<file path="config.mk">
export PLATFORM = asap7
export DESIGN_NAME = mvm_result_collect_flat
export DESIGN_NICKNAME = d
export VERILOG_FILES = /design/src/rtl/mvm_result_collect_if.sv /design/src/rtl/mvm_result_collect.sv /design/src/flat_wrapper.sv
export SDC_FILE = /design/constraint.sdc
export NUM_CORES = 1
export LEC_CHECK = 0
export ABC_AREA = 0
export BUFFER_PORTS_ARGS = -buffer_cell BUFx2_ASAP7_75t_R
export CELL_PAD_IN_SITES_DETAIL_PLACEMENT = 2
export CELL_PAD_IN_SITES_GLOBAL_PLACEMENT = 2
export CORE_ASPECT_RATIO = 1.2
export CORE_MARGIN = 1
export CORE_UTILIZATION = 40
export CORNER = BC
export CTS_CLUSTER_SIZE = 14
export DETAILED_ROUTE_END_ITERATION = 16
export HOLD_SLACK_MARGIN = 6.0
export PLACE_DENSITY_LB_ADDON = 0.1
export SLEW_MARGIN = 20
export SYNTH_ARGS = -nofsm -noshare
export SYNTH_HDL_FRONTEND = slang
export SYNTH_SLANG_ARGS = --single-unit
</file>
<file path="constraint.sdc">
# times in ps, capacitances in fF
create_clock -name clk -period 230 [get_ports clk]
set_input_delay 46 -clock clk [delete_from_list [all_inputs] [get_ports clk]]
set_output_delay 46 -clock clk [all_outputs]
set_load 0.5 [all_outputs]
</file>
<file path="src/rtl/mvm_result_collect_if.sv">
// Result stream from the collector: one row word per accepted beat, valid/ready handshake.
// master drives the word and its index; slave returns ready.
interface mvm_result_collect_if #(
   parameter int logK = 5,
   parameter int b    = 8
);
   logic                  out_valid;
   logic                  out_ready;
   logic signed [2*b-1:0] out_data;
   logic [logK-1:0]       out_index;
   logic                  out_last;

   modport master (output out_valid, out_data, out_index, out_last, input out_ready);
   modport slave  (input out_valid, out_data, out_index, out_last, output out_ready);
endinterface

</file>
<file path="src/rtl/mvm_result_collect.sv">
// Buffers the K-word y readout that follows an mvm done pulse and replays it as an indexed stream.
// First word valid K edges after the done edge; stalls hold the word steady until out_ready accepts it.
module mvm_result_collect #(
   parameter int K    = 32,
   parameter int logK = 5,
   parameter int b    = 8
) (
   input  logic                  clk,
   input  logic                  reset,
   input  logic                  done,
   input  logic signed [2*b-1:0] data_in,
   input  logic                  flush,
   mvm_result_collect_if.master  res,
   output logic                  busy,
   output logic                  overrun
);
   typedef enum logic [1:0] {S_IDLE, S_CAPTURE, S_DRAIN} state_t;
   localparam logic [logK-1:0] LAST = logK'(K - 1);

   state_t          state;
   logic [2*b-1:0]  buffer [K];
   logic [logK-1:0] cap_cnt;
   logic [logK-1:0] rd_cnt;
   logic [logK-1:0] rd_nxt;
   logic            valid_q;
   logic            last_q;
   logic [2*b-1:0]  data_q;
   logic            accept;
   logic            accept_last;

   assign rd_nxt      = rd_cnt + 1'b1;
   assign accept      = valid_q & res.out_ready;
   assign accept_last = accept & (rd_cnt == LAST);

   assign res.out_valid = valid_q;
   assign res.out_data  = data_q;
   assign res.out_index = rd_cnt;
   assign res.out_last  = last_q;

   // Storage carries no reset: valid_q only rises once all K entries of the batch are written.
   always_ff @(posedge clk) begin
      if (state == S_CAPTURE && !flush) begin
         buffer[cap_cnt] <= data_in;
      end
   end

   always_ff @(posedge clk or negedge reset) begin
      if (!reset) begin
         state   <= S_IDLE;
         cap_cnt <= '0;
         rd_cnt  <= '0;
         valid_q <= 1'b0;
         last_q  <= 1'b0;
         data_q  <= '0;
         busy    <= 1'b0;
         overrun <= 1'b0;
      end else if (flush) begin
         state   <= S_IDLE;
         rd_cnt  <= '0;
         valid_q <= 1'b0;
         last_q  <= 1'b0;
         busy    <= 1'b0;
      end else begin
         case (state)
            S_IDLE: begin
               if (done) begin
                  state   <= S_CAPTURE;
                  cap_cnt <= '0;
                  busy    <= 1'b1;
               end
            end
            S_CAPTURE: begin
               if (done) overrun <= 1'b1;
               cap_cnt <= cap_cnt + 1'b1;
               if (cap_cnt == LAST) begin
                  state   <= S_DRAIN;
                  rd_cnt  <= '0;
                  valid_q <= 1'b1;
                  // With K==1 entry 0 is the word being written on this very edge.
                  data_q  <= (K == 1) ? data_in : buffer[0];
                  last_q  <= (LAST == '0);
               end
            end
            S_DRAIN: begin
               if (done && !accept_last) overrun <= 1'b1;
               if (accept_last) begin
                  valid_q <= 1'b0;
                  last_q  <= 1'b0;
                  if (done) begin
                     state   <= S_CAPTURE;
                     cap_cnt <= '0;
                  end else begin
                     state <= S_IDLE;
                     busy  <= 1'b0;
                  end
               end else if (accept) begin
                  rd_cnt <= rd_nxt;
                  data_q <= buffer[rd_nxt];
                  last_q <= (rd_nxt == LAST);
               end
            end
            default: begin
               state <= S_IDLE;
               busy  <= 1'b0;
            end
         endcase
      end
   end
endmodule

</file>
<file path="src/flat_wrapper.sv">
// flat-port wrapper written by rule: the top's interface ports become plain ports
module mvm_result_collect_flat 
#(
   parameter int K    = 32,
   parameter int logK = 5,
   parameter int b    = 8
)
  (clk, reset, done, data_in, flush, busy, overrun, res_out_valid, res_out_data, res_out_index, res_out_last, res_out_ready);
  mvm_result_collect_if #(.logK(logK), .b(b)) res_i ();
  input  logic clk;
  input  logic reset;
  input  logic done;
  input  logic signed [2*b-1:0] data_in;
  input  logic flush;
  output logic busy;
  output logic overrun;
  output wire logic [$bits(res_i.out_valid)-1:0] res_out_valid;
  output wire logic [$bits(res_i.out_data)-1:0] res_out_data;
  output wire logic [$bits(res_i.out_index)-1:0] res_out_index;
  output wire logic [$bits(res_i.out_last)-1:0] res_out_last;
  input wire logic [$bits(res_i.out_ready)-1:0] res_out_ready;
  assign res_out_valid = res_i.out_valid;
  assign res_out_data = res_i.out_data;
  assign res_out_index = res_i.out_index;
  assign res_out_last = res_i.out_last;
  assign res_i.out_ready = res_out_ready;
  mvm_result_collect #(.K(K), .logK(logK), .b(b)) u_core (.clk(clk), .reset(reset), .done(done), .data_in(data_in), .flush(flush), .res(res_i), .busy(busy), .overrun(overrun));
endmodule
</file>
==> results.toml <==
[run_status]
status = "complete, but fails checks"
violations = "setup timing"

[drt]
drc = 0
final_antenna_net_count = 0
vias = 26872
dr_wl_m3_um = 5600
drt-pass1-iter-count = 4
routed_wl_um = 11100
top_layer = "M5"
dr_wl_m4_um = 693
viasPerCell = 8.02
wl_per_cell_um = 3.31
wl_m2_um = 4630
drt_iter0_markers = 555

[clock_tree]
cts.sinks = 544
htreeDepth = 2
cts-root-buf = "BUFx8"
clkTransAtPathRegs_ps = 11
clock_path_buffers = 3
cts_tree = "built"
clock_latency_ps = 77
cts_buffers = 44

[sta]
holdWs_ps = 13.3
max_freq_mhz = 4000
rsz0062_at_grt = "yes"
maxSlewViolCount = 0
setup-violations-final = 17
fin_skew_ps = 8.30
postLayoutSetupSlackWorst_ps = -19.9
worstMarginPinSlew_ps = 142
relSlewSlack = 0.556
post-route-period-util = 1.09
post-route-min-period_ps = 250
hold_violations = 0

[global_routing]
grt_max_degree = 36
grt_usage = 0.126
grt_pass1_wl_um = 15800
gr-total-overflow = 0
grt_pass1_vias = 24738

[worst_hold_path]
min_path_type = "in2reg"

[floorplan]
io_pins = 46
die_h_um = 35.1
fp.coreArea_um2 = 907
die_area_um2 = 1040
die_w_um = 29.6
rows = 122
initial_utilization = 0.403

[cells_and_area]
fin_nets = 3054
nFillCells = 5623
multi_input_area_um2 = 175
drive_gt1_frac = 0.229
diodes = 0
seq_area_um2 = 161
synthToLayoutAreaGrowth_pct = 13.1

[worst_setup_path]
critPathRequiredTime_ps = 297
crit_path_start_kind = "flip-flop"
cp.arrival_ps = 316
end_kind = "flip-flop"
cp_max_fo = 7
crit_type = "reg2reg"

[yosys]
ys_warn_count = 1
synth_top_area_frac = 0.409
synth_common_cells = "592 x AO21x1, 512 x DFFHQNx1, 503 x NOR2x1"
synth_fa_ha_area_frac = 0
ys_async_sr_fraction = 0.0588
ys_ff_latch = 544
synth_area_leaders = "DFFHQNx1 41%, AO21x1 14%, NOR2x1 12%"
synth_area_leader_cell = "DFFHQNx1"
ys_types = 39
ys.flop_type = "DFFHQNx1"
synthSimpleGateAreaFrac = 0.214
synth_compound_area_frac = 0.257
synth_most_common_cell = "AO21x1"
syn_inst = 2874
syn-mean-instance-area_um2 = 0.127
syn_area_um2 = 365
seq_area_frac_synth = 0.442
synth_comb_area_leader = "compound AO/OA/AOI/OAI gates"
synth_xor_area_frac = 0.00220

[placement]
pre_cts_ws_ps = -15.3
gp_congestion = 0.590
port_buffers = 45
dpl.hpwl_um = 7730

[power_and_ir_drop]
pwr_density_cell_nw_per_um2 = 22600
p_leak_nw = 288
ir_worst_vdd_uv = 8820

[run]
cap_viol_max_count = 0
==> layout make-up <==
class | count | area share
inverters | 259 | 0.0279
clock inverters | 1 | 0.000918
clock buffers | 56 | 0.0358
multi-input cells | 1815 | 0.423
repair buffers | 337 | 0.0960
flip-flops and latches | 544 | 0.391
well taps | 306 | 0.0216
tie cells | 32 | 0.00339
==> worst paths after layout <==
path,slack [ps],startpoint,to,cells past startpoint
max in group asynchronous,166,reset,u_core.res.out_data[8]$_DFFE_PN0P_,5
min reg2reg,38,u_core.overrun$_DFFE_PN0P_,u_core.overrun$_DFFE_PN0P_,1
max reg2reg,-20,u_core.res.out_index[1]$_DFFE_PN0P_,u_core.res.out_data[8]$_DFFE_PN0P_,10
min in group asynchronous,19,reset,u_core.res.out_data[11]$_DFFE_PN0P_,5
min,13,data_in[3],u_core.buffer[14][3]$_DFFE_PP_,2
max,-20,u_core.res.out_index[1]$_DFFE_PN0P_,u_core.res.out_data[8]$_DFFE_PN0P_,10
==> registers in the layout, indices dropped and copies added (netlist names) <==
signal / cells
u_core.buffer: 512
u_core.busy: 1
u_core.cap_cnt: 5
u_core.overrun: 1
u_core.res.out_data: 16
u_core.res.out_index: 5
u_core.res.out_last: 1
u_core.res.out_valid: 1
u_core.state: 2
==> cells by family (layout without fill, tap and decap cells) <==
| logic type | after synthesis | in the layout |
|---|---|---|
| other cells | 1 | 32 |
| flops | 544 | 544 |
| simple gates | 878 | 878 |
| xor+xnor | 5 | 5 |
| compound gates | 931 | 932 |
| buf+inv | 515 | 653 |
==> metal layers <==
layer / GRT usage / vias up
M1: - / 9873
M2: 0.309 / 15799
M3: 0.267 / 1097
M4: 0.0157 / 103
M5: 0.0160 / 0
M6: 0 / 0
M7: 0 / -
==> where the power goes <==
group	total (W)	leakage, nW	internal [W]	switching, W
sequential	0.00464	73.3	0.00425	0.000391
clock	0.00318	14.8	0.00180	0.00138
combinational	0.00150	200	0.000871	0.000632
==> worst max-delay path, stage by stage, from the launching register on <==
cell and delay (ps):
DFFASRHQNx1 43, BUFx3 20, BUFx12f 15, BUFx12f 13, BUFx6f 19, NAND2x1 6
OA211x2 25, AO221x1 24, OA211x2 24, OR4x1 28, AND3x1 14
==> placed cells by master, fill, tap and decap left out, drive strengths merged, types with 30 or more instances in the layout <==
cell	n
DFFASRHQN	32
OR3	82
NOR2	509
NAND2	148
DFFHQN	512
AO22	31
TIEHI	32
INV	259
OA21	46
AND2	55
BUF	393
AO21	593
AO221	39
AND3	33
OA211	136
AOI22	30
==> what timing repair did <==
| item | 4_1_cts | 5_1_grt |
|---|---|---|
| hold buffers | 14 | 0 |
| gates resized for setup | 116 | 33 |
| pin swaps | 66 | 21 |
| endpoints found under the hold margin | 48 | 0 |
| setup buffers | 26 | 10 |
| cloned | 13 | 5 |
| setup endpoints to repair | 20 | 69 |
==> through the flow <==
| step | instance area (um2) | TNS [ps] | power, W | std cells | utilization |
|---|---|---|---|---|---|
| 6_report | 413 | -230 | 0.00932 | 3350 | 0.455 |
| 5_1_grt | 413 | -300 | 0.00954 | 3350 | 0.455 |
| 4_1_cts | 410 | -135 | 0.00934 | 3336 | 0.452 |
| 3_5_place_dp | 385 | -394 | 0.00621 | 3227 | 0.424 |
| 3_3_place_gp | 385 | -348 | 0.00619 | 3227 | 0.424 |
| 2_1_floorplan | 366 | 0 | 0.00597 | 2905 | - |
(Power assumes the default switching activity.)
